**src/rtl/pipeline_hazard_ctrl_pkg.sv**
```systemverilog
// Shared types and constants for the pipeline hazard sequencer.
package pipeline_hazard_ctrl_pkg;

    localparam int unsigned MUL_LAT_DEF = 4;

    typedef enum logic [1:0] {
        ST_RUN      = 2'd0,
        ST_MUL_WAIT = 2'd1,
        ST_MUL_DONE = 2'd2
    } state_e;

    typedef struct packed {
        logic pc_write;
        logic ifid_write;
        logic idex_write;
        logic idex_bubble;
        logic exmem_bubble;
        logic ifid_flush;
        logic mul_start;
        logic mul_busy;
        logic mul_done;
    } ctrl_t;

endpackage

```
**src/rtl/mul_latency_counter.sv**
```systemverilog
// Loadable down-counter timing the MADDU stall; holds at zero once reached.
module mul_latency_counter #(
    parameter int unsigned W = 2
) (
    input  logic         clk,
    input  logic         rst,
    input  logic         load,
    input  logic [W-1:0] load_val,
    output logic         zero
);

    logic [W-1:0] cnt_q, cnt_d;

    always_comb begin
        cnt_d = cnt_q;
        if (load)
            cnt_d = load_val;
        else if (cnt_q != '0)
            cnt_d = cnt_q - W'(1);
    end

    always_ff @(posedge clk or posedge rst) begin
        if (rst) cnt_q <= '0;
        else     cnt_q <= cnt_d;
    end

    assign zero = (cnt_q == '0);

endmodule

```
**src/rtl/pipeline_hazard_ctrl.sv**
```systemverilog
// Stall/flush sequencer for load-use, taken branch/jump and multi-cycle MADDU.
// Optional hazard statistics counters are built when HAZARD_STATS_EN is defined.
module pipeline_hazard_ctrl
    import pipeline_hazard_ctrl_pkg::*;
#(
    parameter int unsigned MUL_LAT = MUL_LAT_DEF
) (
    input  logic       clk,
    input  logic       rst,
    input  logic [4:0] id_rs,
    input  logic [4:0] id_rt,
    input  logic       idex_mem_read,
    input  logic [4:0] idex_rt,
    input  logic       ex_branch_taken,
    input  logic       ex_jump,
    input  logic       ex_is_maddu,
    output logic       pc_write,
    output logic       ifid_write,
    output logic       idex_write,
    output logic       idex_bubble,
    output logic       exmem_bubble,
    output logic       ifid_flush,
    output logic       mul_start,
    output logic       mul_busy,
    output logic       mul_done
`ifdef HAZARD_STATS_EN
    ,
    output logic [31:0] stall_cycles,
    output logic [15:0] flush_count
`endif
);

    localparam int unsigned CNT_W = $clog2(MUL_LAT);

    state_e state_q, state_d;
    ctrl_t  ctrl;
    logic   cnt_load;
    logic   cnt_zero;
    logic   load_use;

    assign load_use = idex_mem_read && (idex_rt != 5'd0) &&
                      ((idex_rt == id_rs) || (idex_rt == id_rt));

    mul_latency_counter #(.W(CNT_W)) u_mul_cnt (
        .clk      (clk),
        .rst      (rst),
        .load     (cnt_load),
        .load_val (CNT_W'(MUL_LAT - 2)),
        .zero     (cnt_zero)
    );

    // Mealy decode; everything is forced low while reset is asserted.
    always_comb begin
        state_d  = state_q;
        ctrl     = '0;
        cnt_load = 1'b0;
        if (!rst) begin
            unique case (state_q)
                ST_RUN: begin
                    ctrl.pc_write   = 1'b1;
                    ctrl.ifid_write = 1'b1;
                    ctrl.idex_write = 1'b1;
                    if (ex_is_maddu) begin
                        ctrl.pc_write     = 1'b0;
                        ctrl.ifid_write   = 1'b0;
                        ctrl.idex_write   = 1'b0;
                        ctrl.exmem_bubble = 1'b1;
                        ctrl.mul_start    = 1'b1;
                        ctrl.mul_busy     = 1'b1;
                        cnt_load          = 1'b1;
                        state_d           = ST_MUL_WAIT;
                    end else if (ex_branch_taken || ex_jump) begin
                        ctrl.ifid_flush  = 1'b1;
                        ctrl.idex_bubble = 1'b1;
                    end else if (load_use) begin
                        ctrl.pc_write    = 1'b0;
                        ctrl.ifid_write  = 1'b0;
                        ctrl.idex_bubble = 1'b1;
                    end
                end
                ST_MUL_WAIT: begin
                    ctrl.exmem_bubble = 1'b1;
                    ctrl.mul_busy     = 1'b1;
                    if (cnt_zero)
                        state_d = ST_MUL_DONE;
                end
                ST_MUL_DONE: begin
                    ctrl.pc_write   = 1'b1;
                    ctrl.ifid_write = 1'b1;
                    ctrl.idex_write = 1'b1;
                    ctrl.mul_done   = 1'b1;
                    state_d         = ST_RUN;
                end
                default: state_d = ST_RUN;
            endcase
        end
    end

    always_ff @(posedge clk or posedge rst) begin
        if (rst) state_q <= ST_RUN;
        else     state_q <= state_d;
    end

    assign pc_write     = ctrl.pc_write;
    assign ifid_write   = ctrl.ifid_write;
    assign idex_write   = ctrl.idex_write;
    assign idex_bubble  = ctrl.idex_bubble;
    assign exmem_bubble = ctrl.exmem_bubble;
    assign ifid_flush   = ctrl.ifid_flush;
    assign mul_start    = ctrl.mul_start;
    assign mul_busy     = ctrl.mul_busy;
    assign mul_done     = ctrl.mul_done;

`ifdef HAZARD_STATS_EN
    logic [31:0] stall_q, stall_d;
    logic [15:0] flush_q, flush_d;

    // Saturating event counters.
    always_comb begin
        stall_d = stall_q;
        flush_d = flush_q;
        if (!ctrl.pc_write && (stall_q != '1))
            stall_d = stall_q + 32'd1;
        if (ctrl.ifid_flush && (flush_q != '1))
            flush_d = flush_q + 16'd1;
    end

    always_ff @(posedge clk or posedge rst) begin
        if (rst) begin
            stall_q <= '0;
            flush_q <= '0;
        end else begin
            stall_q <= stall_d;
            flush_q <= flush_d;
        end
    end

    assign stall_cycles = stall_q;
    assign flush_count  = flush_q;
`endif

endmodule

```
**config.mk**
```make
export PLATFORM = ihp-sg13g2
export DESIGN_NAME = pipeline_hazard_ctrl
export DESIGN_NICKNAME = d
export VERILOG_FILES = /design/src/rtl/pipeline_hazard_ctrl_pkg.sv /design/src/rtl/mul_latency_counter.sv /design/src/rtl/pipeline_hazard_ctrl.sv
export SDC_FILE = /design/constraint.sdc
export NUM_CORES = 1
export LEC_CHECK = 0
export ABC_AREA = 1
export BUFFER_PORTS_ARGS = -buffer_cell sg13g2_buf_2
export CORE_AREA = 20 20 83 86
export DETAILED_ROUTE_END_ITERATION = 10
export DIE_AREA = 0 0 103 106
export PLACE_DENSITY = 0.45
export SYNTH_ARGS = -nofsm -noshare
export SYNTH_HDL_FRONTEND = slang
export SYNTH_SLANG_ARGS = --single-unit
export TNS_END_PERCENT = 1
```
**constraint.sdc**
```tcl
create_clock -name clk -period 1 [get_ports clk]
set_clock_uncertainty 0.05 [all_clocks]
set_input_delay 0.1 -clock clk [delete_from_list [all_inputs] [get_ports clk]]
set_output_delay 0.1 -clock clk [all_outputs]
set_load 0.02 [all_outputs]
```
Word level (Yosys, flattened, before mapping). Index checks and enable logic that the tools add are counted.

Flip-flop bits (word level): 4. Output and inout bits: 9. Word-level logic and storage cells: 45.

Add/subtract/negate cells: 1. Equality and inequality tests: 6. Mux-type cells: 25. Bitwise operators: 1. Reduce and logical (&&, ||, !) cells: 10.

Operators by type and width (number): $mux W2 (9); $mux W1 (11); $eq A5 B5 Y1 (2); $mux W9 (1); $pmux W3 S2 (1); $reduce_bool A5 Y1 (1); $logic_not A2 Y1 (2); $ne A2 B2 Y1 const B (2); $pmux W1 S2 (2); $pmux W2 S2 (1); $reduce_bool A2 Y1 (2); $reduce_and A3 Y1 (1); $eq A2 B1 Y1 const B (1); $eq A2 B2 Y1 const B (1); $logic_and A1 B1 Y1 (2); $logic_or A1 B1 Y1 (2); $sub A2 B1 Y2 const B (1); $not A1 Y1 (1).

Depth between registers and ports, before layout. Gate-level depths: netlist (run 1).

Depth in word-level cells: 8. Depth in mapped cells: 9.

Modules after synthesis. Synthesis (run 1) repeated with hierarchy kept, for this count alone.

Cells, all modules: 85. Area, all modules: 910.8 um^2.

Modules (own cells, without submodules): pipeline_hazard_ctrl (instances 1, cells an instance 73, area an instance 736.6 um^2, seq. area each 98.0 um^2); mul_latency_counter (instances 1, cells an instance 12, area an instance 174.2 um^2, seq. area each 98.0 um^2).

Least setup slack after synthesis (run 1). No wires, ideal clock.

Kind: register to output. Start point: register state_q[1]. End point: output pc_write. Data arrival time: 1.074 ns. Data required time: 0.850 ns. Setup slack: -0.224 ns. Cell stages (with the launch flop): 7. Buffers on the path: 1. Path through: dfrbpq_1 > inv_1 > nor3_1 > inv_1 > nand2_1 > nor2b_1 > buf_1.

Cells in the longest elaborated chain, start to end: 3.

RTL lines: start, declared (RTL line pipeline_hazard_ctrl.sv:35) `state_e state_q, state_d;`; start signal, assigned (RTL line pipeline_hazard_ctrl.sv:101) `else state_q <= state_d;`; $eq A2 B2 Y1 or $logic_not A2 Y1 (tied branches) (RTL line pipeline_hazard_ctrl.sv:58) `unique case (state_q)`; $pmux W3 S2 (*) (RTL line pipeline_hazard_ctrl.sv:58); $mux W9 (*) (RTL line pipeline_hazard_ctrl.sv:57) `if (!rst) begin`; end, declared (RTL line pipeline_hazard_ctrl.sv:17) `output logic pc_write,`.

Mark *: on every way between the ends. The rest lies on a longest branch, timed or not.

Worst setup path in the final report (run 1).
Start point: register state_q[0]. End point: output pc_write.

Same word-level chain as after synthesis.

==> out/results.tsv, run 1 <==
stage	metric	value	unit
pwr	cell leakage power	162	nW
yosys	Seq/Total Area, Yosys	22.9	%
clock_network	Clock Path Buffers	2	
outcome	failing checks	negative setup slack	
yosys	combinational family with the most area after synthesis	simple AND/OR/NAND/NOR gates	
pwr	PwrDens	559	nW/um^2
min_path	worst min path class	in -> reg	
clock_network	CTS tree	done	
die	Die X	103	um
die	die area	10900	sq um
worst_setup_path	crit-path cells	nor2_2 > inv_2 > nor3_2 > inv_2 > nand2_2 > nor2b_2 > buf_8	
worst_setup_path	Slowest cell on crit path	dfrbpq_2	
yosys	simple-gate share of the synthesized area	41.5	%
cells_and_area	fin cells	113	
min_path	Worst Min Path Start	rst	
sta	max-fanout violation count	0	
cells_and_area	final instance area	1220	sq um
placed_design	placed instance area	1120	sq um
yosys	Yosys warnings	1	
worst_setup_path	CP startpoint	state_q[0]	
grt	first-pass GRT wire length	3520	um
sta	Final Hold Violating Endpoints	0	
sta	Max Fclk	970	MHz
grt	initial antenna violation count	0	
pwr	Max VDD drop	0.00908	V
sta	Final min period	1030	ps
routing	via count	511	
cells_and_area	area occupied by multi-input gates	582	sq um
yosys	Compound-Gate Fraction of Synth Area	6.78	%
die	I/O Pins	30	
worst_setup_path	slowest cell delay on critical path	190	ps
worst_setup_path	CP startpoint kind	flop	
worst_setup_path	CP most frequent cell	inv_2	
clock_network	clk root buf	buf_2	
yosys	Synth Cell Area	856	sq um
worst_setup_path	FF-to-FF setup slack	210	ps
routing	Vias per Instance	4.52	
run	max-cap viol count	0	
grt	number of global-route vias before repair	598	
sta	# setup viols final	2	
clock_network	CTS Buf Count	3	
routing	Antenna Nets Post-Route	0	
yosys	syn_area_per_cell	10.8	sq um
worst_setup_path	Crit Reg-Reg Startpoint	state_q[0]	
sta	final setup margin	-30.7	ps
yosys	Unique masters post-synth	16	
sta	worst-case headroom to the max-slew limit	93.8	%
clock_network	clock sinks	4	
outcome	status	complete, but fails checks	
clock_network	H-tree level count	1	
cells_and_area	# fillers	280	
die	Tap Cells	0	
cells_and_area	# nets final	136	
die	Initial Util	22.7	%
cells_and_area	Area growth, synth to finish	43.0	%
yosys	Syn Nets	100	
placed_design	IO Port Bufs	29	
worst_setup_path	critical path type	reg -> out	
sta	final worst-path cycle share	103	%
die	Die Y	106	um
placed_design	placed cells	106	
sta	worst-margin pin slew	155	ps
routing	DRC	0	
worst_setup_path	crit end category	primary output	
die	core area	3770	sq um
routing	drt wl/cell	20.0	um
cells_and_area	FF/Latch Area	200	sq um
sta	WHS	171	ps
grt	overall routing resource usage	2.97	%
yosys	XOR/XNOR Fraction of Synth Area	16.9	%
grt	aggregate global routing overflow	0	
grt	largest net degree at the start of global routing	7	
yosys	Synth Instances	79	
placed_design	dpl ws	68.7	ps
cells_and_area	Diodes inserted	0	
routing	iteration-0 DRC count of the detailed router	32	
worst_setup_path	Critical Path RT	850	ps
cells_and_area	share of layout cells above drive strength 1	40.7	%
routing	drt total wl	2260	um
placed_design	hpwl dp	1990	um
clock_network	# hold bufs at CTS	0	
clock_network	Worst-Skew Late Latency	130	ps
clock_network	CTS clock-pin slew for the worst setup and hold paths	30	ps
yosys	multiplexer share of the synthesized area	0	%
sta	max-slew violations	0	
die	Row Count	16	
sta	total negative slack	-60.0	ps
worst_setup_path	CP Max Fanout	2	
sta	RSZ-0062 raised after global routing	yes	
placed_design	Final GP Congestion	0.504	
yosys	Seq cells post-synth	4	
routing	1st-pass router iterations	4	
worst_setup_path	CP Data Arrival Time	880	ps
==> report_power, final <==
part | internal (mW) | switching (mW) | total, mW
Sequential | 0.264 | 0.0129 | 0.277
Combinational | 0.149 | 0.163 | 0.312
Clock | 0.0584 | 0.0379 | 0.0964
Total | 0.471 | 0.214 | 0.685
==> stage by stage <==
step / util (%) / total power, mW
after floorplan: - / 0.438
after CTS: 31.4 / 0.658
after detailed placement: 29.7 / 0.536
after global routing: 32.5 / 0.726
after global placement: 29.7 / 0.536
final: 32.5 / 0.685
==> flip-flops by register name, indices dropped and copies added (netlist names) <==
register / cells
u_mul_cnt.cnt_q: 2
state_q: 2
==> area by class of cell <==
class | count | area share [%]
Sequential cell | 4 | 16.3
Timing Repair Buffer | 33 | 26.4
Clock buffer | 3 | 2.22
Inverter | 16 | 7.56
Multi-Input combinational cell | 57 | 47.6
==> cell families (layout without fill, tap and decap cells) <==
family / after synthesis / in the layout
xor gates and xnor gates: 10 / 10
DFF: 4 / 4
and+or+nand+nor: 41 / 41
AOI/OAI and AO/OA: 6 / 6
buffers and inverters: 18 / 52
==> synthesized netlist by cell type (all sizes together) <==
| library cell | instances | area [sq um] |
|---|---|---|
| inv | 16 | 87.1 |
| nand2 | 16 | 116 |
| nor2 | 9 | 65.3 |
| xnor2 | 8 | 116 |
| nor3 | 6 | 76.2 |
| dfrbpq | 4 | 196 |
| nor2b | 4 | 36.3 |
| nand3 | 3 | 27.2 |
| o21ai | 3 | 27.2 |
| a21oi | 2 | 18.1 |
| buf | 2 | 14.5 |
| nand3b | 2 | 25.4 |
| xor2 | 2 | 29.0 |
| a21o | 1 | 12.7 |
| nand2b | 1 | 9.07 |
==> what timing repair did <==
item                       CTS  global route
setup endpoints to repair    4             5
setup buffers                3             1
gates resized for setup      6             4
pin swaps                    3             3
==> layout by cell type, fill, tap and decap left out <==
master,count
a21oi_1,1
nor2b_1,3
xor2_1,2
buf_2,31
nand3_1,3
nand3b_1,2
dfrbpq_1,2
inv_1,13
nor3_1,2
nand2b_1,1
dfrbpq_2,2
buf_8,2
nor3_2,4
nand2_2,1
xnor2_1,8
nor2b_2,1
o21ai_1,3
nor2_1,8
inv_2,3
buf_1,3
a21o_1,1
a21oi_2,1
nor2_2,1
nand2_1,15
==> critical path, delay by kind of cell (launching register included) <==
| kind | cells | cell delay, ps |
|---|---|---|
| flip-flops | 1 | 190 |
| AND/OR/NAND/NOR | 4 | 350 |
| buffers and inverters | 3 | 210 |
==> path summary, 6_finish.rpt <==
check | to | cells after the start
setup / recovery | pc_write | 7
hold / removal | state_q[0] | 3
setup reg to reg | state_q[0] | 5
hold reg to reg | u_mul_cnt.cnt_q[0] | 1
max in group asynchronous | state_q[0] | 2
min in group asynchronous | u_mul_cnt.cnt_q[0] | 2
==> routing by layer <==
layer | routed length, um | GRT usage (%) | vias to the layer above
Metal1 | - | - | 309
Metal2 | 1200 | 7.31 | 200
Metal3 | 1060 | 4.90 | 2
Metal4 | 6 | 0 | 0
Metal5 | 0 | 0 | -
Note: power is estimated with default switching activity, not from simulation.
==> run 2: changes to the inputs <==
Settings changed: ABC_AREA 1 to not set, CTS_CLUSTER_DIAMETER set to 30, PLACE_DENSITY 0.45 to 0.4, REMOVE_ABC_BUFFERS set to 1.
==> run 2 against run 1 <==
  * Synthesized area down 23%
  * Worst setup slack better by 58 ps
  * The flow now finishes without violations
  * Clock-buffer cell count unchanged
  * Power up 16%
  * Die area unchanged
  * Largest cell class unchanged
  * Via count down 17%
  * Register-to-register slack about the same
==> out/results.tsv, run 2 <==
stage	metric	value	unit
yosys	top cells by area, synth	dfrbpq_1, xor2_1, nor2_1	
yosys	Yosys warnings	1	
routing	drt wl/cell	23.0	um
worst_setup_path	Critical Path RT	850	ps
pwr	internal power	0.531	mW
worst_setup_path	CP Max Fanout	3	
run	max-cap viol count	0	
clock_network	# hold bufs at CTS	0	
yosys	Synth Cell Area	657	sq um
die	Die X	103	um
pwr	Seq pwr share	43.0	%
yosys	Seq/Total Area, Yosys	29.8	%
die	Die Y	106	um
clock_network	CTS Buf Count	3	
routing	Vias per Instance	4.95	
grt	overall routing resource usage	2.58	%
pwr	Net Sw Power	0.265	mW
pwr	PwrDens	748	nW/um^2
die	core area	3770	sq um
routing	routed length on Metal3	1080	um
grt	first-pass GRT wire length	2890	um
yosys	post-synth top area cell	dfrbpq_1	
yosys	count leader, synth	xor2_1	
worst_setup_path	crit end category	primary output	
pwr	sw frac	33.3	%
placed_design	IO Port Bufs	29	
cells_and_area	commonest non-fill, non-tap cells in the layout	buf_2, xor2_1, nor2_1, buf_1, inv_1	
sta	final setup margin	27.2	ps
worst_setup_path	CP Data Arrival Time	820	ps
clock_network	clk root buf	buf_2	
min_path	worst min path class	in -> reg	
cells_and_area	Area growth, synth to finish	62.2	%
placed_design	hpwl dp	1670	um
routing	DRC	0	
clock_network	H-tree level count	1	
sta	Final min period	973	ps
clock_network	Clock Path Buffers	2	
die	Tap Cells	0	
clock_network	clock sinks	4	
yosys	Primary FF master, synth	dfrbpq_1	
sta	worst-case headroom to the max-slew limit	93.4	%
pwr	Max VDD drop	0.00238	V
clock_network	Worst-Skew Late Latency	140	ps
cells_and_area	most common cell after layout, fill and taps aside	buf_2	
sta	max-slew violations	0	
die	Initial Util	17.4	%
die	I/O Pins	30	
grt	initial antenna violation count	0	
pwr	Comb pwr share	44.5	%
cells_and_area	Diodes inserted	0	
placed_design	dpl ws	5.62	ps
routing	iteration-0 DRC count of the detailed router	30	
placed_design	Final GP Congestion	0.574	
sta	Max Fclk	1030	MHz
worst_setup_path	critical path type	in -> out	
sta	# setup viols final	0	
worst_setup_path	CP startpoint kind	input pin	
routing	Metal4 wire len	27	um
sta	Final Hold Violating Endpoints	0	
sta	RSZ-0062 raised after global routing	yes	
pwr	clock network power share	12.4	%
grt	aggregate global routing overflow	0	
grt	largest net degree at the start of global routing	7	
sta	worst-margin pin slew	164	ps
yosys	Seq cells post-synth	4	
yosys	post-synth top area share	29.8	%
pwr	Total Power	0.796	mW
yosys	Synth top cells by count	xor2_1, nor2_1, inv_1	
die	Row Count	16	
cells_and_area	top flop regs	state_q x2, u_mul_cnt.cnt_q x2	
cells_and_area	share of layout cells above drive strength 1	46.5	%
yosys	Unique masters post-synth	15	
sta	total negative slack	0	ps
pwr	cell leakage power	174	nW
routing	1st-pass router iterations	3	
clock_network	CTS clock-pin slew for the worst setup and hold paths	30	ps
cells_and_area	# nets final	109	
sta	max-fanout violation count	0	
yosys	Synth Instances	49	
routing	drt total wl	1980	um
sta	final worst-path cycle share	97.3	%
clock_network	CTS tree	done	
yosys	syn_area_per_cell	13.4	sq um
routing	Antenna Nets Post-Route	0	
grt	number of global-route vias before repair	437	
die	die area	10900	sq um
routing	via count	426	
routing	Metal2 Wirelength	868	um
outcome	status	finished, final reports clean	
-- run 2: path summary, 6_finish.rpt --
check / start / to / slack, ps / cells after the start
max: idex_rt[4] / pc_write / 30 / 6
min: rst / state_q[1] / 180 / 3
max reg2reg: state_q[1] / state_q[1] / 210 / 4
min reg2reg: u_mul_cnt.cnt_q[0] / u_mul_cnt.cnt_q[0] / 240 / 1
max in group asynchronous: rst / state_q[1] / 550 / 3
min in group asynchronous: rst / u_mul_cnt.cnt_q[0] / 320 / 3
-- run 2: layout make-up --
type,instances,area [sq um]
Multi-Input combinational cell,37,425
Sequential cell,4,198
Timing Repair Buffer,36,381
Inverter,6,34.5
Fill cell,270,2710
Clock buffer,3,27.2
-- run 2: critical path, stage by stage --
cell and delay (ps):
buf_16 60, or4_2 240, o21ai_1 130, nor2_1 70, a22oi_1 90, buf_2 130
-- run 2: repair_timing --
| item | 4_1_cts | 5_1_grt |
|---|---|---|
| cloned | 0 | 0 |
| resized for setup | 3 | 6 |
| setup endpoints to repair | 4 | 4 |
| pin swaps | 1 | 9 |
| setup buffers | 0 | 3 |
-- run 2: metrics by stage --
step,instance area (sq um),hold slack [ps],utilization [%],instances
3_5_place_dp,934,236,24.8,80
4_1_cts,974,162,25.8,83
6_report,1070,176,28.2,86
5_1_grt,1070,187,28.2,86
3_3_place_gp,934,231,24.8,80
2_1_floorplan,642,183,-,47
-- run 2: metal layers --
layer | global-route usage (%) | vias up | part of all wire [%]
Metal5 | 0 | - | 0
Metal4 | 0 | 0 | 1.4
Metal3 | 5.07 | 7 | 55
Metal2 | 5.24 | 176 | 44
Metal1 | - | 243 | -
-- run 2: kinds of logic (layout without fill, tap and decap cells) --
kind of cell / Yosys count / after routing / synth area share, %
and+or+nand+nor: 19 / 19 / 27.9
xor gates and xnor gates: 10 / 10 / 22.1
AOI/OAI and AO/OA: 8 / 8 / 13.0
buffers and inverters: 8 / 45 / 7.18
DFF: 4 / 4 / 29.8
-- run 2: power by group through the flow --
stage	registers (mW)	logic [mW]	clock network (mW)
after floorplan	0.333	0.177	0
after global placement	0.336	0.324	0
after detailed placement	0.336	0.323	0
after CTS	0.341	0.331	0.100
after global routing	0.349	0.387	0.111
final	0.343	0.354	0.0991
==> run 3: changes to the inputs <==
Settings changed: BUFFER_PORTS_ARGS -buffer_cell sg13g2_buf_2 to not set, DONT_BUFFER_PORTS set to 1, PLACE_DENSITY 0.4 to 0.31, SETUP_SLACK_MARGIN set to 0.02.
==> run 3 against run 2 <==
  * Clock-buffer cell count did not move
  * Critical path depth is 1 lower
  * Die area unchanged
  * Combinational power fell by 13%
  * Fmax rose by 1.6%
  * First-iteration DRC count fell by 10%
  * Cell count shrank 27%
  * Flip-flop and latch count is the same
  * Largest power group is now registers
==> out/results.tsv, run 3 (synthesis gave the netlist of run 2 again) <==
stage	metric	value	unit
clock_network	H-tree level count	1	
die	Initial Util	17.4	%
routing	Antenna Nets Post-Route	0	
grt	initial antenna violation count	0	
routing	Metal4 wire len	0	um
placed_design	IO Port Bufs	0	
die	Row Count	16	
pwr	cell leakage power	187	nW
die	Tap Cells	0	
pwr	Max VDD drop	0.00133	V
clock_network	clk root buf	buf_2	
worst_setup_path	CP most frequent cell	buf_2	
clock_network	Clock Path Buffers	2	
routing	drt wl/cell	27.5	um
clock_network	clock sinks	4	
worst_setup_path	Slowest cell on crit path	dfrbpq_2	
clock_network	# hold bufs at CTS	0	
placed_design	hpwl dp	1490	um
grt	first-pass GRT wire length	2480	um
worst_setup_path	crit end category	primary output	
cells_and_area	top flop regs	state_q x2, u_mul_cnt.cnt_q x2	
worst_setup_path	CP startpoint kind	flop	
placed_design	dpl ws	76.1	ps
routing	drt total wl	1730	um
cells_and_area	share of layout cells above drive strength 1	25.4	%
sta	Final min period	958	ps
routing	iteration-0 DRC count of the detailed router	27	
sta	worst-case headroom to the max-slew limit	92.8	%
worst_setup_path	Critical Path RT	850	ps
sta	max-fanout violation count	0	
routing	DRC	0	
routing	Metal2 Wirelength	970	um
grt	aggregate global routing overflow	0	
worst_setup_path	slowest cell delay on critical path	200	ps
placed_design	placed cells	56	
sta	# setup viols final	0	
die	core area	3770	sq um
cells_and_area	fin cells	63	
routing	Vias per Instance	5.56	
sta	Max Fclk	1040	MHz
cells_and_area	Final Util	21.3	%
sta	final worst-path cycle share	95.8	%
worst_setup_path	critical path type	reg -> out	
routing	routed length on Metal3	763	um
die	Die X	103	um
clock_network	CTS clock-pin slew for the worst setup and hold paths	30	ps
run	max-cap viol count	0	
outcome	status	finished, final reports clean	
die	die area	10900	sq um
grt	largest net degree at the start of global routing	7	
worst_setup_path	CP Max Fanout	4	
clock_network	CTS tree	done	
worst_setup_path	CP Data Arrival Time	810	ps
die	Die Y	106	um
placed_design	Final GP Congestion	0.541	
cells_and_area	commonest non-fill, non-tap cells in the layout	xor2_1, buf_2, buf_1, nor2_1, inv_1	
routing	1st-pass router iterations	2	
min_path	worst min path class	in -> reg	
cells_and_area	final instance area	804	sq um
pwr	PwrDens	931	nW/um^2
sta	final setup margin	42.4	ps
grt	overall routing resource usage	2.29	%
cells_and_area	Area growth, synth to finish	22.4	%
cells_and_area	# nets final	86	
sta	RSZ-0062 raised after global routing	yes	
cells_and_area	most common cell after layout, fill and taps aside	xor2_1	
sta	Final Hold Violating Endpoints	0	
cells_and_area	Diodes inserted	0	
sta	max-slew violations	0	
routing	via count	350	
sta	worst-margin pin slew	179	ps
sta	WHS	50.0	ps
clock_network	CTS Buf Count	3	
die	I/O Pins	30	
placed_design	placed instance area	726	sq um
clock_network	Worst-Skew Late Latency	140	ps
worst_setup_path	crit-path cells	nor2_2 > nand3_1 > buf_2 > nor2b_1 > buf_2	
grt	number of global-route vias before repair	364	
run 3: cell type report:
class	instances	area (sq um)
flip-flops and latches	4	198
fillers	282	2970
clock buffers	3	27.2
inverters	6	34.5
repair buffers	13	120
multi-input cells	37	425
run 3: per-stage QoR:
step / total power, mW / setup TNS, ps
after floorplan: 0.510 / -206
after global placement: 0.615 / 0
after detailed placement: 0.610 / 0
after CTS: 0.730 / 0
after global routing: 0.797 / -65.5
final: 0.749 / 0
run 3: timing repair:
action | CTS | global route
pin swaps | 1 | 3
gates resized for setup | 4 | 3
setup endpoints to repair | 4 | 5
setup buffers | 1 | 3
gates cloned | 0 | 0
run 3: final timing paths:
check                                        start            endpoint  slack [ps]  cells after the start
worst min register to register  u_mul_cnt.cnt_q[0]  u_mul_cnt.cnt_q[0]         240                      1
worst max-delay path                    state_q[0]         idex_bubble          40                      5
worst max register to register          state_q[0]          state_q[0]         200                      4
min in group asynchronous                      rst  u_mul_cnt.cnt_q[1]         220                      2
worst min-delay path                           rst          state_q[1]          50                      2
max in group asynchronous                      rst          state_q[1]         660                      2
run 3: layer usage:
metal | part of all wire (%) | global-route usage (%) | vias up
Metal5 | 0 | 0 | -
Metal4 | 0 | 0 | 0
Metal3 | 44 | 3.36 | 0
Metal2 | 56 | 6.25 | 154
Metal1 | - | - | 196
run 3: where the power goes:
| group | switching, mW | internal [mW] |
|---|---|---|
| Sequential | 0.0341 | 0.304 |
| Combinational | 0.170 | 0.139 |
| Clock | 0.0428 | 0.0585 |
| Total | 0.247 | 0.502 |
run 3: critical path, delay by kind of cell, from the launching register on:
family	cells	cell delay [ps]
AND/OR/NAND/NOR	3	240
buffers and inverters	2	230
flip-flops	1	200
